--- src/rtl/conv_seq_pkg.sv ---
// Shared definitions for the conv_seq sequencer: state encoding, fp16
// constants, default parameters and the fp16 helper functions.
package conv_seq_pkg;

    localparam int          CH_W_DEF    = 8;
    localparam int          TIMEOUT_DEF = 1023;
    localparam logic [15:0] FP16_ZERO   = 16'h0000;

    typedef enum logic [2:0] {
        ST_IDLE  = 3'd0,
        ST_FETCH = 3'd1,
        ST_CONV  = 3'd2,
        ST_ADD   = 3'd3,
        ST_OUT   = 3'd4
    } state_t;

    // ReLU on an fp16 value: negative results collapse to +0.
    function automatic logic [15:0] fp16_relu(input logic relu, input logic [15:0] v);
        logic [15:0] r;
        if (relu && v[15]) begin
            r = FP16_ZERO;
        end else begin
            r = v;
        end
        return r;
    endfunction

    // fp16 addition, round-to-nearest-even, subnormals supported.
    // Inf/NaN operands are passed through from the larger-magnitude input.
    function automatic logic [15:0] fp16_add(input logic [15:0] a, input logic [15:0] b);
        logic [15:0] x, y, r;
        logic [4:0]  ex, ey;
        logic [13:0] mx, my, sh;
        logic [14:0] s;
        logic [6:0]  e, d;
        logic [11:0] m;
        logic        sticky, rnd;
        // x always carries the larger magnitude so the alignment shift is one-sided
        if (a[14:0] >= b[14:0]) begin
            x = a;
            y = b;
        end else begin
            x = b;
            y = a;
        end
        ex = (x[14:10] == 5'd0) ? 5'd1 : x[14:10];
        ey = (y[14:10] == 5'd0) ? 5'd1 : y[14:10];
        mx = {(x[14:10] != 5'd0), x[9:0], 3'b000};
        my = {(y[14:10] != 5'd0), y[9:0], 3'b000};
        d  = {2'b00, ex - ey};
        if (d > 7'd13) begin
            sh     = 14'd0;
            sticky = |my;
        end else begin
            sh     = my >> d;
            sticky = |(my & ~(14'h3fff << d));
        end
        sh[0] = sh[0] | sticky;
        if (x[15] == y[15]) begin
            s = {1'b0, mx} + {1'b0, sh};
        end else begin
            s = {1'b0, mx} - {1'b0, sh};
        end
        e = {2'b00, ex};
        if (s[14]) begin
            s = {1'b0, s[14:1]} | {14'd0, s[0]};
            e = e + 7'd1;
        end else begin
            for (int i = 0; i < 13; i++) begin
                if (!s[13] && (e > 7'd1)) begin
                    s = s << 1;
                    e = e - 7'd1;
                end else begin
                    s = s;
                end
            end
        end
        rnd = s[2] & (s[1] | s[0] | s[3]);
        m   = {1'b0, s[13:3]} + {11'd0, rnd};
        if (m[11]) begin
            m = m >> 1;
            e = e + 7'd1;
        end else begin
            m = m;
        end
        if (x[14:10] == 5'h1f) begin
            r = x;
        end else if (s == 15'd0) begin
            r = FP16_ZERO;
        end else if (e >= 7'd31) begin
            r = {x[15], 5'h1f, 10'd0};
        end else begin
            r = {x[15], (m[10] ? e[4:0] : 5'd0), m[9:0]};
        end
        return r;
    endfunction

endpackage

--- src/rtl/conv_seq_if.sv ---
// Job / fetch / engine / result signal bundle of the conv sequencer.
// master = sequencer side, slave = environment (job source, operand
// fetcher, conv engine and result consumer).
interface conv_seq_if import conv_seq_pkg::*; #(
    parameter int CH_W = CH_W_DEF
);
    logic            job_valid;
    logic            job_ready;
    logic [CH_W-1:0] job_channels;
    logic            job_relu;
    logic            fetch_req;
    logic [CH_W-1:0] fetch_ch;
    logic            fetch_ack;
    logic            eng_start;
    logic            eng_done;
    logic [15:0]     eng_result;
    logic            res_valid;
    logic            res_ready;
    logic [15:0]     res_data;
    logic            busy;
    logic            err;

    modport master (
        input  job_valid, job_channels, job_relu, fetch_ack, eng_done, eng_result, res_ready,
        output job_ready, fetch_req, fetch_ch, eng_start, res_valid, res_data, busy, err
    );

    modport slave (
        output job_valid, job_channels, job_relu, fetch_ack, eng_done, eng_result, res_ready,
        input  job_ready, fetch_req, fetch_ch, eng_start, res_valid, res_data, busy, err
    );
endinterface

--- src/rtl/conv_psum_add.sv ---
// Partial-sum adder: wraps a one-shot fp16 accumulate core. A one-cycle nd
// loads a+b; rdy pulses for one cycle with the sum, then the core clears.
module conv_psum_add import conv_seq_pkg::*; (
    input  logic        clk,
    input  logic        rst_n,
    input  logic [15:0] a,
    input  logic [15:0] b,
    input  logic        nd,
    output logic        rdy,
    output logic [15:0] result
);
    logic        ce_s;
    logic        sclr_s;
    logic        rdy_q;
    logic [15:0] result_q;

    // The core only advances while no result is pending and self-clears
    // in the cycle after it presents one.
    assign ce_s   = ~rdy_q;
    assign sclr_s = rdy_q;

    // Accumulate core: capture the sum on nd, present it for one cycle.
    always_ff @(posedge clk or negedge rst_n) begin
        if (!rst_n) begin
            rdy_q    <= 1'b0;
            result_q <= FP16_ZERO;
        end else if (sclr_s) begin
            rdy_q    <= 1'b0;
            result_q <= FP16_ZERO;
        end else if (ce_s) begin
            rdy_q    <= nd;
            result_q <= nd ? fp16_add(a, b) : result_q;
        end else begin
            rdy_q    <= rdy_q;
            result_q <= result_q;
        end
    end

    assign rdy    = rdy_q;
    assign result = result_q;
endmodule

--- src/rtl/conv_seq.sv ---
// Convolution channel sequencer: for each input channel fetches operands,
// starts the 3x3 engine, and accumulates the fp16 results; the channel sum
// (optionally ReLU'd) is then offered on the result port. A watchdog aborts
// a job that waits too long on the engine or adder.
module conv_seq import conv_seq_pkg::*; #(
    parameter int CH_W    = CH_W_DEF,
    parameter int TIMEOUT = TIMEOUT_DEF
) (
    input logic        clk,
    input logic        rst_n,
    conv_seq_if.master bus
);
    localparam int              WD_W    = $clog2(TIMEOUT + 1);
    localparam logic [WD_W-1:0] WD_LAST = WD_W'(TIMEOUT - 1);
    localparam logic [WD_W-1:0] WD_ONE  = WD_W'(1);
    localparam logic [CH_W-1:0] CH_ONE  = CH_W'(1);

    state_t          state_q;
    logic [CH_W-1:0] ch_total_q;
    logic [CH_W-1:0] ch_cnt_q;
    logic            relu_q;
    logic [15:0]     psum_q;
    logic [15:0]     add_b_q;
    logic            add_nd_q;
    logic [WD_W-1:0] wdog_q;
    logic            job_ready_q;
    logic            fetch_req_q;
    logic            eng_start_q;
    logic            res_valid_q;
    logic [15:0]     res_data_q;
    logic            busy_q;
    logic            err_q;

    logic            last_ch_s;
    logic            wd_expired_s;
    logic            add_rdy_s;
    logic [15:0]     add_result_s;

    // ch_total is at least 1 whenever this is consulted, so the subtraction
    // never wraps and the counter stops at the last channel.
    assign last_ch_s    = (ch_cnt_q == (ch_total_q - CH_ONE));
    assign wd_expired_s = (wdog_q == WD_LAST);

    conv_psum_add u_add (
        .clk    (clk),
        .rst_n  (rst_n),
        .a      (psum_q),
        .b      (add_b_q),
        .nd     (add_nd_q),
        .rdy    (add_rdy_s),
        .result (add_result_s)
    );

    // Sequencer FSM with registered outputs; the watchdog restarts from zero
    // on every transition and only counts while waiting in CONV or ADD.
    always_ff @(posedge clk or negedge rst_n) begin
        if (!rst_n) begin
            state_q     <= ST_IDLE;
            ch_total_q  <= '0;
            ch_cnt_q    <= '0;
            relu_q      <= 1'b0;
            psum_q      <= FP16_ZERO;
            add_b_q     <= FP16_ZERO;
            add_nd_q    <= 1'b0;
            wdog_q      <= '0;
            job_ready_q <= 1'b0;
            fetch_req_q <= 1'b0;
            eng_start_q <= 1'b0;
            res_valid_q <= 1'b0;
            res_data_q  <= FP16_ZERO;
            busy_q      <= 1'b0;
            err_q       <= 1'b0;
        end else begin
            eng_start_q <= 1'b0;
            add_nd_q    <= 1'b0;
            wdog_q      <= '0;
            case (state_q)
                ST_IDLE: begin
                    if (bus.job_valid && job_ready_q) begin
                        ch_total_q  <= bus.job_channels;
                        relu_q      <= bus.job_relu;
                        ch_cnt_q    <= '0;
                        err_q       <= 1'b0;
                        job_ready_q <= 1'b0;
                        busy_q      <= 1'b1;
                        if (bus.job_channels == '0) begin
                            psum_q      <= FP16_ZERO;
                            res_data_q  <= FP16_ZERO;
                            res_valid_q <= 1'b1;
                            state_q     <= ST_OUT;
                        end else begin
                            fetch_req_q <= 1'b1;
                            state_q     <= ST_FETCH;
                        end
                    end else begin
                        job_ready_q <= 1'b1;
                    end
                end
                ST_FETCH: begin
                    if (bus.fetch_ack) begin
                        fetch_req_q <= 1'b0;
                        eng_start_q <= 1'b1;
                        state_q     <= ST_CONV;
                    end else begin
                        fetch_req_q <= 1'b1;
                    end
                end
                ST_CONV: begin
                    if (bus.eng_done) begin
                        if (ch_cnt_q == '0) begin
                            psum_q <= bus.eng_result;
                            if (last_ch_s) begin
                                res_data_q  <= fp16_relu(relu_q, bus.eng_result);
                                res_valid_q <= 1'b1;
                                state_q     <= ST_OUT;
                            end else begin
                                ch_cnt_q    <= ch_cnt_q + CH_ONE;
                                fetch_req_q <= 1'b1;
                                state_q     <= ST_FETCH;
                            end
                        end else begin
                            add_b_q  <= bus.eng_result;
                            add_nd_q <= 1'b1;
                            state_q  <= ST_ADD;
                        end
                    end else if (wd_expired_s) begin
                        err_q       <= 1'b1;
                        res_data_q  <= FP16_ZERO;
                        res_valid_q <= 1'b1;
                        state_q     <= ST_OUT;
                    end else begin
                        wdog_q <= wdog_q + WD_ONE;
                    end
                end
                ST_ADD: begin
                    if (add_rdy_s) begin
                        psum_q <= add_result_s;
                        if (last_ch_s) begin
                            res_data_q  <= fp16_relu(relu_q, add_result_s);
                            res_valid_q <= 1'b1;
                            state_q     <= ST_OUT;
                        end else begin
                            ch_cnt_q    <= ch_cnt_q + CH_ONE;
                            fetch_req_q <= 1'b1;
                            state_q     <= ST_FETCH;
                        end
                    end else if (wd_expired_s) begin
                        err_q       <= 1'b1;
                        res_data_q  <= FP16_ZERO;
                        res_valid_q <= 1'b1;
                        state_q     <= ST_OUT;
                    end else begin
                        wdog_q <= wdog_q + WD_ONE;
                    end
                end
                ST_OUT: begin
                    if (bus.res_ready) begin
                        res_valid_q <= 1'b0;
                        busy_q      <= 1'b0;
                        job_ready_q <= 1'b1;
                        state_q     <= ST_IDLE;
                    end else begin
                        res_valid_q <= 1'b1;
                    end
                end
                default: begin
                    fetch_req_q <= 1'b0;
                    res_valid_q <= 1'b0;
                    busy_q      <= 1'b0;
                    job_ready_q <= 1'b0;
                    state_q     <= ST_IDLE;
                end
            endcase
        end
    end

    assign bus.job_ready = job_ready_q;
    assign bus.fetch_req = fetch_req_q;
    assign bus.fetch_ch  = ch_cnt_q;
    assign bus.eng_start = eng_start_q;
    assign bus.res_valid = res_valid_q;
    assign bus.res_data  = res_data_q;
    assign bus.busy      = busy_q;
    assign bus.err       = err_q;
endmodule

--- src/flat_wrapper.sv ---
// flat-port wrapper written by rule: the top's interface ports become plain ports
module conv_seq_flat import conv_seq_pkg::*;
#(
    parameter int CH_W    = CH_W_DEF,
    parameter int TIMEOUT = TIMEOUT_DEF
)
  (clk, rst_n, bus_job_valid, bus_job_channels, bus_job_relu, bus_fetch_ack, bus_eng_done, bus_eng_result, bus_res_ready, bus_job_ready, bus_fetch_req, bus_fetch_ch, bus_eng_start, bus_res_valid, bus_res_data, bus_busy, bus_err);
  conv_seq_if #(.CH_W(CH_W)) bus_i ();
  input logic clk;
  input logic rst_n;
  input wire logic [$bits(bus_i.job_valid)-1:0] bus_job_valid;
  input wire logic [$bits(bus_i.job_channels)-1:0] bus_job_channels;
  input wire logic [$bits(bus_i.job_relu)-1:0] bus_job_relu;
  input wire logic [$bits(bus_i.fetch_ack)-1:0] bus_fetch_ack;
  input wire logic [$bits(bus_i.eng_done)-1:0] bus_eng_done;
  input wire logic [$bits(bus_i.eng_result)-1:0] bus_eng_result;
  input wire logic [$bits(bus_i.res_ready)-1:0] bus_res_ready;
  output wire logic [$bits(bus_i.job_ready)-1:0] bus_job_ready;
  output wire logic [$bits(bus_i.fetch_req)-1:0] bus_fetch_req;
  output wire logic [$bits(bus_i.fetch_ch)-1:0] bus_fetch_ch;
  output wire logic [$bits(bus_i.eng_start)-1:0] bus_eng_start;
  output wire logic [$bits(bus_i.res_valid)-1:0] bus_res_valid;
  output wire logic [$bits(bus_i.res_data)-1:0] bus_res_data;
  output wire logic [$bits(bus_i.busy)-1:0] bus_busy;
  output wire logic [$bits(bus_i.err)-1:0] bus_err;
  assign bus_i.job_valid = bus_job_valid;
  assign bus_i.job_channels = bus_job_channels;
  assign bus_i.job_relu = bus_job_relu;
  assign bus_i.fetch_ack = bus_fetch_ack;
  assign bus_i.eng_done = bus_eng_done;
  assign bus_i.eng_result = bus_eng_result;
  assign bus_i.res_ready = bus_res_ready;
  assign bus_job_ready = bus_i.job_ready;
  assign bus_fetch_req = bus_i.fetch_req;
  assign bus_fetch_ch = bus_i.fetch_ch;
  assign bus_eng_start = bus_i.eng_start;
  assign bus_res_valid = bus_i.res_valid;
  assign bus_res_data = bus_i.res_data;
  assign bus_busy = bus_i.busy;
  assign bus_err = bus_i.err;
  conv_seq #(.CH_W(CH_W), .TIMEOUT(TIMEOUT)) u_core (.clk(clk), .rst_n(rst_n), .bus(bus_i));
endmodule
--- config.mk ---
export PLATFORM = asap7
export DESIGN_NAME = conv_seq_flat
export DESIGN_NICKNAME = d
export VERILOG_FILES = /design/src/rtl/conv_seq_pkg.sv /design/src/rtl/conv_seq_if.sv /design/src/rtl/conv_psum_add.sv /design/src/rtl/conv_seq.sv /design/src/flat_wrapper.sv
export SDC_FILE = /design/constraint.sdc
export NUM_CORES = 1
export LEC_CHECK = 0
export BUFFER_PORTS_ARGS = -buffer_cell BUFx4_ASAP7_75t_R
export CAP_MARGIN = 20
export CORE_MARGIN = 2
export CORE_UTILIZATION = 34
export CORNER = TC
export CTS_CLUSTER_DIAMETER = 8
export CTS_CLUSTER_SIZE = 40
export DETAILED_ROUTE_END_ITERATION = 7
export GPL_ROUTABILITY_DRIVEN = 0
export SYNTH_ARGS = -nofsm -noshare
export SYNTH_HDL_FRONTEND = slang
export SYNTH_HIERARCHICAL = 1
export SYNTH_MINIMUM_KEEP_SIZE = 0
export SYNTH_SLANG_ARGS = --single-unit
--- constraint.sdc ---
# times in ps, capacitances in fF
create_clock -name clk -period 1820 [get_ports clk]
set_input_delay 182 -clock clk [delete_from_list [all_inputs] [get_ports clk]]
set_output_delay 182 -clock clk [all_outputs]
set_load 2 [all_outputs]
* Yosys cells after proc, flatten, opt, wreduce, memory -nomap -nowiden *
Cells that the tools add are included.
W data, S select, Z words.

word-level totals
  register bits = 102
  logic and storage cells = 311
  output and inout port bits = 30
  bits of input ports = 31

operators by class
  $lt $le $gt $ge = 16
  add/sub/neg operators = 22
  multiplexer cells = 169
  reductions and logical operators = 53
  equality and inequality tests = 21
  shift-type cells = 2
  bitwise gates (word level) = 11

operators with widths
  cell                   number
  $mux W15               42
  $mux W16               21
  $mux W7                41
  $pmux W16 S3           2
  $gt A7 B1 Y1 const B   12
  $sub A7 B1 Y7 const B  12
  $mux W8                5
  $mux W1                31
  $mux W10               3
  $mux W14               2
  $mux W3                9
  $pmux W8 S3            1
  $mux W11               2
  $pmux W10 S2           1
  $reduce_and A6 Y1      3
  $logic_and A1 B1 Y1    16
  $logic_not A8 Y1       2
  $add A14 B14 Y15       1
  $ge A15 B15 Y1         1
  $logic_not A15 Y1      1
  $mux W5                3
  $pmux W3 S5            1
  $sub A14 B14 Y15       1
  $and A14 B14 Y14       1
  43 further kinds       80

* Longest topological paths before layout *
Gate-level depths: netlist (run 1).

  depth after elaboration = 93
  gate-level depth with buffers = 55
  depth with buffers taken out = 42

* Hierarchy *
The synthesis (run 1) kept the hierarchy.

by module, submodules not included
  module         instances  area each (sq um)  cells each
  conv_psum_add  1          148.468            1313
  conv_seq       1          68.220             482

* Worst setup path before layout (run 1) *
No wires, ideal clock.

  kind = register -> register
  from = reg u_core.add_b_q[11]
  to = reg u_core.u_add.result_q[0] (netlist: u_core/u_add/result[0])
  clock period less this slack = 1671.8 ps
  slack = 148.2 ps
  required time = 1811.6 ps
  setup time = 8.4 ps
  arrival = 1663.4 ps
  buffers on the path = 11
  cell stages (with the launch flop) = 54
  cells stage by stage = DFFASRHQNx1 INVx1 XNOR2x2 AND4x1 BUFx4f AND2x4 OAI21x1 BUFx6f AND2x2 BUFx2 AOI21x1 AO221x1 NOR2x1 OR5x1 AND4x1 BUFx3 XNOR2x2 AND5x1 [... 18 more ...] OA21x2 BUFx4f OA21x2 OR3x1 XNOR2x2 AND3x2 AOI211x1 AO21x1 BUFx4f AOI21x1 XOR2x2 OR4x1 OR5x1 AND3x2 OR3x1 OR3x1 BUFx3 AO21x2

between the ends
  longest elaborated chain between the ends = 93
  elaborated cells between the ends (all ways) = 178
  those cells by class = 19 x add/sub; 16 x order compare; 2 x eq/ne; 2 x shift; 99 x mux; 7 x bitwise; 33 x reduce/logical

RTL lines
  what                                        RTL line                                text
  start: declaration                          conv_seq.sv:23                          logic [15:0] add_b_q;
  start signal: assignment                    conv_seq.sv:122                         add_b_q <= bus.eng_result;
  $ge A15 B15 Y1                              conv_seq_pkg.sv:39                      if (a[14:0] >= b[14:0]) begin
  $mux W16                                    conv_seq_pkg.sv:39
  $mux W16                                    conv_psum_add.sv:27                     end else if (sclr_s) begin
  $logic_not A5 Y1, on equally long branches  conv_seq_pkg.sv:46, conv_seq_pkg.sv:47
  $mux W5, on equally long branches           conv_seq_pkg.sv:46, conv_seq_pkg.sv:47
  $sub A5 B5 Y5                               conv_seq_pkg.sv:50                      d = {2'b00, ex - ey};
  $shl A14 B5 Y14                             conv_seq_pkg.sv:56                      sticky = |(my & ~(14'h3fff << d));
  $not A14 Y14                                conv_seq_pkg.sv:56
  [... 77 more ...]                           --
  $mux W7                                     conv_seq_pkg.sv:80                      if (m[11]) begin
  $mux W7                                     conv_psum_add.sv:27
  $ge A7 B5 Y1                                conv_seq_pkg.sv:90                      end else if (e >= 7'd31) begin
  $mux W15                                    conv_seq_pkg.sv:90
  $mux W16                                    conv_seq_pkg.sv:88                      end else if (s == 15'd0) begin
  $mux W16 (*)                                conv_seq_pkg.sv:86                      if (x[14:10] == 5'h1f) begin
  $mux W16 (*)                                conv_psum_add.sv:32                     result_q <= nd ? fp16_add(a, b) : result_q;
  $mux W16 (*)                                conv_psum_add.sv:27
  end signal: assignment                      conv_psum_add.sv:32
  end signal: assignment                      conv_psum_add.sv:35                     result_q <= result_q;
  end: declaration                            conv_psum_add.sv:15                     logic [15:0] result_q;

Every way passes the cells marked *; elsewhere a longest branch is shown, timed or not. The select of a mux whose other input is x is not followed.
A chain may end at the register's enable or synchronous reset.

* Worst setup path in the final report (run 1) *
  from = reg u_core.add_b_q[12]
  to = reg u_core.u_add.result_q[8] (netlist: u_core/u_add/result[8])

The elaborated chain is that of the path after synthesis.

==> results.py, run 1 <==
metrics = {
    "worst_setup_path": {
        "slowest_stage": "DFFASRHQNx1",
        "critPathRequiredTime_ps": 1871,
        "cp-end-kind": "register",
        "worst-r2r-setup-slack_ps": 42,
        "worst-setup-path-type": "reg2reg",
        "worstPathArrival_ps": 1829,
        "crit_fanout": 16,
        "start_kind": "register",
        "r2r_cells": 44,
        "cpMostUsedCell": "OA21x2",
        "max_stage_delay_ps": 66,
    },
    "clock_network": {
        "cts_tree": "done",
        "clk_pin_slew_ps": 22,
        "cts_buffer_depth": 2,
        "cts_root_buffer": "BUFx8",
        "htreeDepth": 3,
        "cts_buffers": 9,
        "insertion_delay_ps": 58,
        "numClockSinks": 102,
        "hold_buffers": 0,
    },
    "final_layout": {
        "nets": 1946,
        "fill_cells": 2981,
        "areaGrowthSynthToFinish_pct": 7.30,
        "layout-drive-gt1-share_pct": 33.8,
        "layout_commonest_cell": "AO21x1",
        "diodes": 0,
        "final_cell_mix": "AO21x1, INVx1, AND2x2",
    },
    "drt": {
        "drtPass1Iterations": 4,
        "vias_per_cell": 8.38,
        "initialDrtViolationCount": 513,
        "vias": 18000,
        "post-route-drc-count": 0,
        "ant_nets": 0,
        "routed_wl_um": 5480,
        "wl_per_cell_um": 2.55,
    },
    "die": {
        "start_util_pct": 34.7,
        "pin_count": 61,
        "die_w_um": 29.2,
        "die_y_um": 29.2,
        "dieArea_um2": 855,
        "rows": 92,
        "core_area_um2": 625,
    },
    "global_route": {
        "grt_max_degree": 103,
        "grt_pass1_wl_um": 8370,
        "grt_util_all_layers_pct": 7.31,
        "grt_pass1_vias": 15500,
        "grt_overflow": 0,
    },
    "yosys": {
        "ys_top_cells_by_area": "DFFASRHQNx1, AO21x1, AND2x2",
        "synth_flop_cell": "DFFASRHQNx1",
        "syn_inst": 1795,
        "ys_ff_latch": 102,
        "synth_top_area_share_pct": 17.8,
        "postSynthAreaPerCell_um2": 0.121,
        "ys_seq_area_share_pct": 17.8,
        "synth_area_um2": 217,
        "synth_cell_types": 54,
        "synthArstFlopShare_pct": 100,
        "synth_top_area_cell": "DFFASRHQNx1",
        "ys_warn_count": 34,
    },
    "placement": {
        "place_hpwl_um": 4390,
        "port_buffers": 60,
    },
    "outcome": {
        "status": "finished, final reports clean",
    },
    "timing": {
        "period_share_pct": 97.7,
        "fmaxAchievable_mhz": 563,
        "finClkSkew_ps": 5.42,
        "rsz0062_at_grt": "false",
        "setup_viol": 0,
        "drv_slew": 0,
        "setup_tns_ps": 0,
        "tightestPinTransition_ps": 283,
        "slew_headroom_pct": 11.6,
        "hold_violations": 0,
        "fin_crit_ps": 1778,
    },
    "min_path": {
        "hold_path_class": "reg2reg",
        "whs_path_depth": 1,
    },
    "flow_run": {
        "drv_cap": 0,
    },
}
area by class of cell:
type	instances	area, um2	area share [%]
tie cells	102	4.46	1.92
well taps	231	6.74	2.90
multi-input cells	1446	163	70.1
clock buffers	9	1.57	0.677
flip-flops and latches	102	38.7	16.6
repair buffers	105	10.2	4.40
inverters	149	6.58	2.83
clock inverters	7	1.24	0.533
metrics by stage:
stage / area [um2] / utilization [%] / worst slack [ps] / std cells / hold WS, ps
finish: 233 / 37.2 / 42.3 / 2151 / 57.6
global route: 233 / 37.2 / 1.10 / 2151 / 59.7
CTS: 232 / 37.1 / 14.0 / 2145 / 58.2
detailed placement: 229 / 36.6 / 23.1 / 2129 / 58.2
global placement: 229 / 36.6 / 29.0 / 2129 / 57.3
floorplan: 221 / - / 148 / 1895 / 54.8
routing by layer:
layer  global-route usage (%)  wire, um
M7                          0         0
M6                          0         0
M5                      0.900        81
M4                       1.76       538
M3                       15.0      2720
M2                       17.7      2140
sequential cells by signal (all words and copies together), names as in the netlist, 3 cells and up:
| name | count |
|---|---|
| u_core/add_b_q | 16 |
| u_core/bus.fetch_ch | 8 |
| u_core/state_q | 3 |
| u_core/u_add/result | 16 |
| u_core/ch_total_q | 8 |
| u_core/psum_q | 16 |
| u_core/wdog_q | 10 |
| u_core/bus.res_data | 16 |
final timing paths:
| check | startpoint | endpoint |
|---|---|---|
| worst max register to register | u_core/add_b_q[12]$_DFFE_PN0P_ | u_core/u_add/result[8]$_DFFE_PN0P_ |
| worst min register to register | u_core/u_add/result[15]$_DFFE_PN0P_ | u_core/u_add/result[15]$_DFFE_PN0P_ |
| worst max-delay path | u_core/add_b_q[12]$_DFFE_PN0P_ | u_core/u_add/result[8]$_DFFE_PN0P_ |
| max in group asynchronous | rst_n | u_core/wdog_q[2]$_DFF_PN0_ |
| worst min-delay path | u_core/u_add/result[15]$_DFFE_PN0P_ | u_core/u_add/result[15]$_DFFE_PN0P_ |
| min in group asynchronous | rst_n | u_core/ch_total_q[5]$_DFFE_PN0P_ |
logic make-up (layout without fill, tap and decap cells):
kind of cell    after synthesis  in the layout  synth area share (%)
compound gates              705            705                  40.3
xor+xnor                     78             78                  5.81
fa+ha+maj                    10             10                 0.606
buf+inv                     245            270                  6.93
flops                       102            102                  17.8
other cells                   2            102                0.0404
simple gates                653            653                  28.5
cell usage after synthesis, types with 54 or more instances:
cell type and number:
OA21x2 106, BUFx2 59, AO22x1 54, AOI21x1 63, AND2x2 135, AO21x1 182
OR3x1 62, INVx1 145, NOR2x1 75, DFFASRHQNx1 102, AND3x1 97, NAND2x1 102
worst max-delay path, delay by kind of cell (launching register included):
family	cells	cell delay [ps]
compound gates	21	836
simple gates	16	637
buf+inv	5	139
flops	1	66
xor+xnor	2	70
timing repair:
item / 4_1_cts / 5_1_grt
setup buffers: 0 / 6
setup endpoints to repair: 0 / 14
resized for setup: 0 / 4
Power of run 1 is not shown: default switching activity piles up to over one toggle a cycle in this logic, so the estimate is an artifact.
==> inputs of run 2 (changes only) <==
SYNTH_HIERARCHICAL = default   (was 1)
SYNTH_MINIMUM_KEEP_SIZE = default   (was 0)
clock period = 1511 ps   (was 1820 ps; I/O delays follow)
==> results.py, run 2 <==
metrics = {
    "final_layout": {
        "layout-drive-gt1-share_pct": 48.3,
        "diodes": 0,
        "final_cell_mix": "BUFx3, AO21x1, AND2x2",
        "areaGrowthSynthToFinish_pct": 27.6,
        "nets": 2326,
        "layout_commonest_cell": "BUFx3",
        "fill_cells": 3056,
    },
    "worst_setup_path": {
        "r2r_start": "u_core.add_b_q[13]$_DFFE_PN0P_",
        "worst-setup-path-type": "reg2reg",
        "cp-end-kind": "register",
        "cpMostUsedCell": "BUFx3",
        "critPathRequiredTime_ps": 1551,
        "start_kind": "register",
        "max_stage_delay_ps": 68,
        "r2r_cells": 50,
        "r2r_end": "u_core.u_add.result[14]$_DFFE_PN0P_",
        "worstPathArrival_ps": 1661,
        "endpoint": "u_core.u_add.result[14]$_DFFE_PN0P_",
        "slowest_stage": "DFFASRHQNx1",
        "startpoint": "u_core.add_b_q[13]$_DFFE_PN0P_",
        "worst-r2r-setup-slack_ps": -110,
        "crit_fanout": 7,
    },
    "min_path": {
        "hold_path_class": "reg2reg",
        "min_from": "u_core.bus.res_data[10]$_DFFE_PN0P_",
    },
    "timing": {
        "setup_viol": 16,
        "finClkSkew_ps": 4.99,
        "layout_setup_ws_ps": -110,
        "drv_slew": 0,
        "rsz0062_at_grt": "true",
        "fmaxAchievable_mhz": 617,
        "slew_headroom_pct": 29.5,
        "period_share_pct": 107,
        "setup_tns_ps": -1563,
        "tightestPinTransition_ps": 226,
        "hold_violations": 0,
        "fin_crit_ps": 1621,
    },
    "drt": {
        "vias_per_cell": 7.68,
        "wl_m3_um": 2900,
        "vias": 19100,
        "wl_per_cell_um": 2.33,
        "wl_m2_um": 2230,
        "initialDrtViolationCount": 398,
        "drtPass1Iterations": 4,
        "routed-wl-m4_um": 612,
        "post-route-drc-count": 0,
        "ant_nets": 0,
        "routed_wl_um": 5790,
    },
    "clock_network": {
        "htreeDepth": 3,
        "clk_pin_slew_ps": 21,
        "insertion_delay_ps": 59,
        "cts_buffers": 9,
        "cts_buffer_depth": 2,
        "cts_tree": "done",
        "numClockSinks": 102,
        "cts_root_buffer": "BUFx8",
    },
    "flow_run": {
        "drv_cap": 0,
    },
    "yosys": {
        "synth_cell_types": 52,
        "synth_flop_cell": "DFFASRHQNx1",
        "ys_ff_latch": 102,
        "ys_seq_area_share_pct": 18.5,
        "synth_area_um2": 209,
        "synthTopCellsByCount": "AO21x1, AND2x2, NAND2x1",
        "synth_top_area_cell": "DFFASRHQNx1",
        "ys_top_cells_by_area": "DFFASRHQNx1, AO21x1, AND2x2",
        "synthArstFlopShare_pct": 100,
        "postSynthAreaPerCell_um2": 0.121,
        "ys_warn_count": 1,
        "syn_inst": 1730,
        "synth_top_area_share_pct": 18.5,
        "post-synth-top-count-cell": "AO21x1",
    },
    "global_route": {
        "grt_util_all_layers_pct": 8.08,
        "grt_pass1_vias": 17100,
        "grt_overflow": 0,
        "grt_max_degree": 59,
        "grt_pass1_wl_um": 8860,
    },
    "outcome": {
        "status": "finished with violations",
        "violations": "setup timing",
    },
    "placement": {
        "place_hpwl_um": 4710,
        "port_buffers": 60,
    },
    "die": {
        "die_w_um": 28.8,
        "die_y_um": 28.8,
        "core_area_um2": 608,
        "rows": 91,
        "pin_count": 61,
        "dieArea_um2": 830,
        "start_util_pct": 34.4,
    },
}
-- run 2: changes by cell type after synthesis, sizes merged, moves of 18 or more --
cell and delta:
AND4 -18, AO22 -34, NOR2 +19, INV -28, NAND2 +28, AND3 -22
-- run 2: critical path: cells and delay by family (launching register included) --
kind,cells,cell delay [ps]
buffers and inverters,8,206
xor gates and xnor gates,5,191
and+or+nand+nor,16,509
AOI/OAI and AO/OA,21,616
DFF,1,68
-- run 2: what timing repair did --
action	CTS	global route
cloned	3	0
pin swaps	61	23
resized for setup	30	20
endpoints found under the setup margin	16	16
setup buffers	26	9
hold buffers	0	0
-- run 2: layout make-up --
type,count,area [um2],share of cell area [%]
multi-input cells,1417,160,60.0
repair buffers,542,50.5,18.9
flip-flops and latches,102,38.7,14.5
inverters,121,5.34,2.00
well taps,182,5.31,1.99
tie cells,102,4.46,1.67
clock buffers,10,1.75,0.655
clock inverters,6,0.860,0.322
-- run 2: worst min-delay path by stage --
stage,to,slack (ps),cells past startpoint
after floorplan,u_core.u_add.result[10]$_DFFE_PN0P_,55,1
after global placement,u_core.bus.res_data[11]$_DFFE_PN0P_,57,1
after detailed placement,u_core.bus.res_data[8]$_DFFE_PN0P_,57,1
after CTS,u_core.bus.res_data[10]$_DFFE_PN0P_,57,1
after global routing,u_core.bus.res_data[4]$_DFFE_PN0P_,59,1
final,u_core.bus.res_data[10]$_DFFE_PN0P_,57,1
-- run 2: logic make-up (layout without fill, tap and decap cells) --
family                     count (synthesis)  after routing  share of synthesized area (%)
other                                      1            102                         0.0209
AOI/OAI and AO/OA                        667            668                           39.1
xor gates and xnor gates                  82             84                           6.30
DFF                                      102            102                           18.5
adders and majority gates                 10             10                          0.627
and+or+nand+nor                          655            655                           29.4
buffers and inverters                    213            679                           6.10
-- run 2: metal layers --
layer	vias up	global-route usage, %	share of wire, %
M1	7359	-	-
M2	10600	19.1	38
M3	1030	16.9	50
M4	54	2.10	11
M5	2	0.886	0.90
M6	0	0	0
M7	-	0	0
-- run 2: metrics by stage --
stage | hold slack, ps | setup slack, ps | cell area (um2) | utilization [%] | cells
2_1_floorplan | 55.2 | -211 | 214 | - | 1831
3_3_place_gp | 57.2 | -94.3 | 258 | 42.5 | 2428
3_5_place_dp | 57.1 | -107 | 258 | 42.5 | 2428
4_1_cts | 56.9 | -94.5 | 265 | 43.6 | 2473
5_1_grt | 59.0 | -148 | 267 | 43.9 | 2482
6_report | 56.7 | -110 | 267 | 43.9 | 2482
Power of run 2 is left out for the same reason.
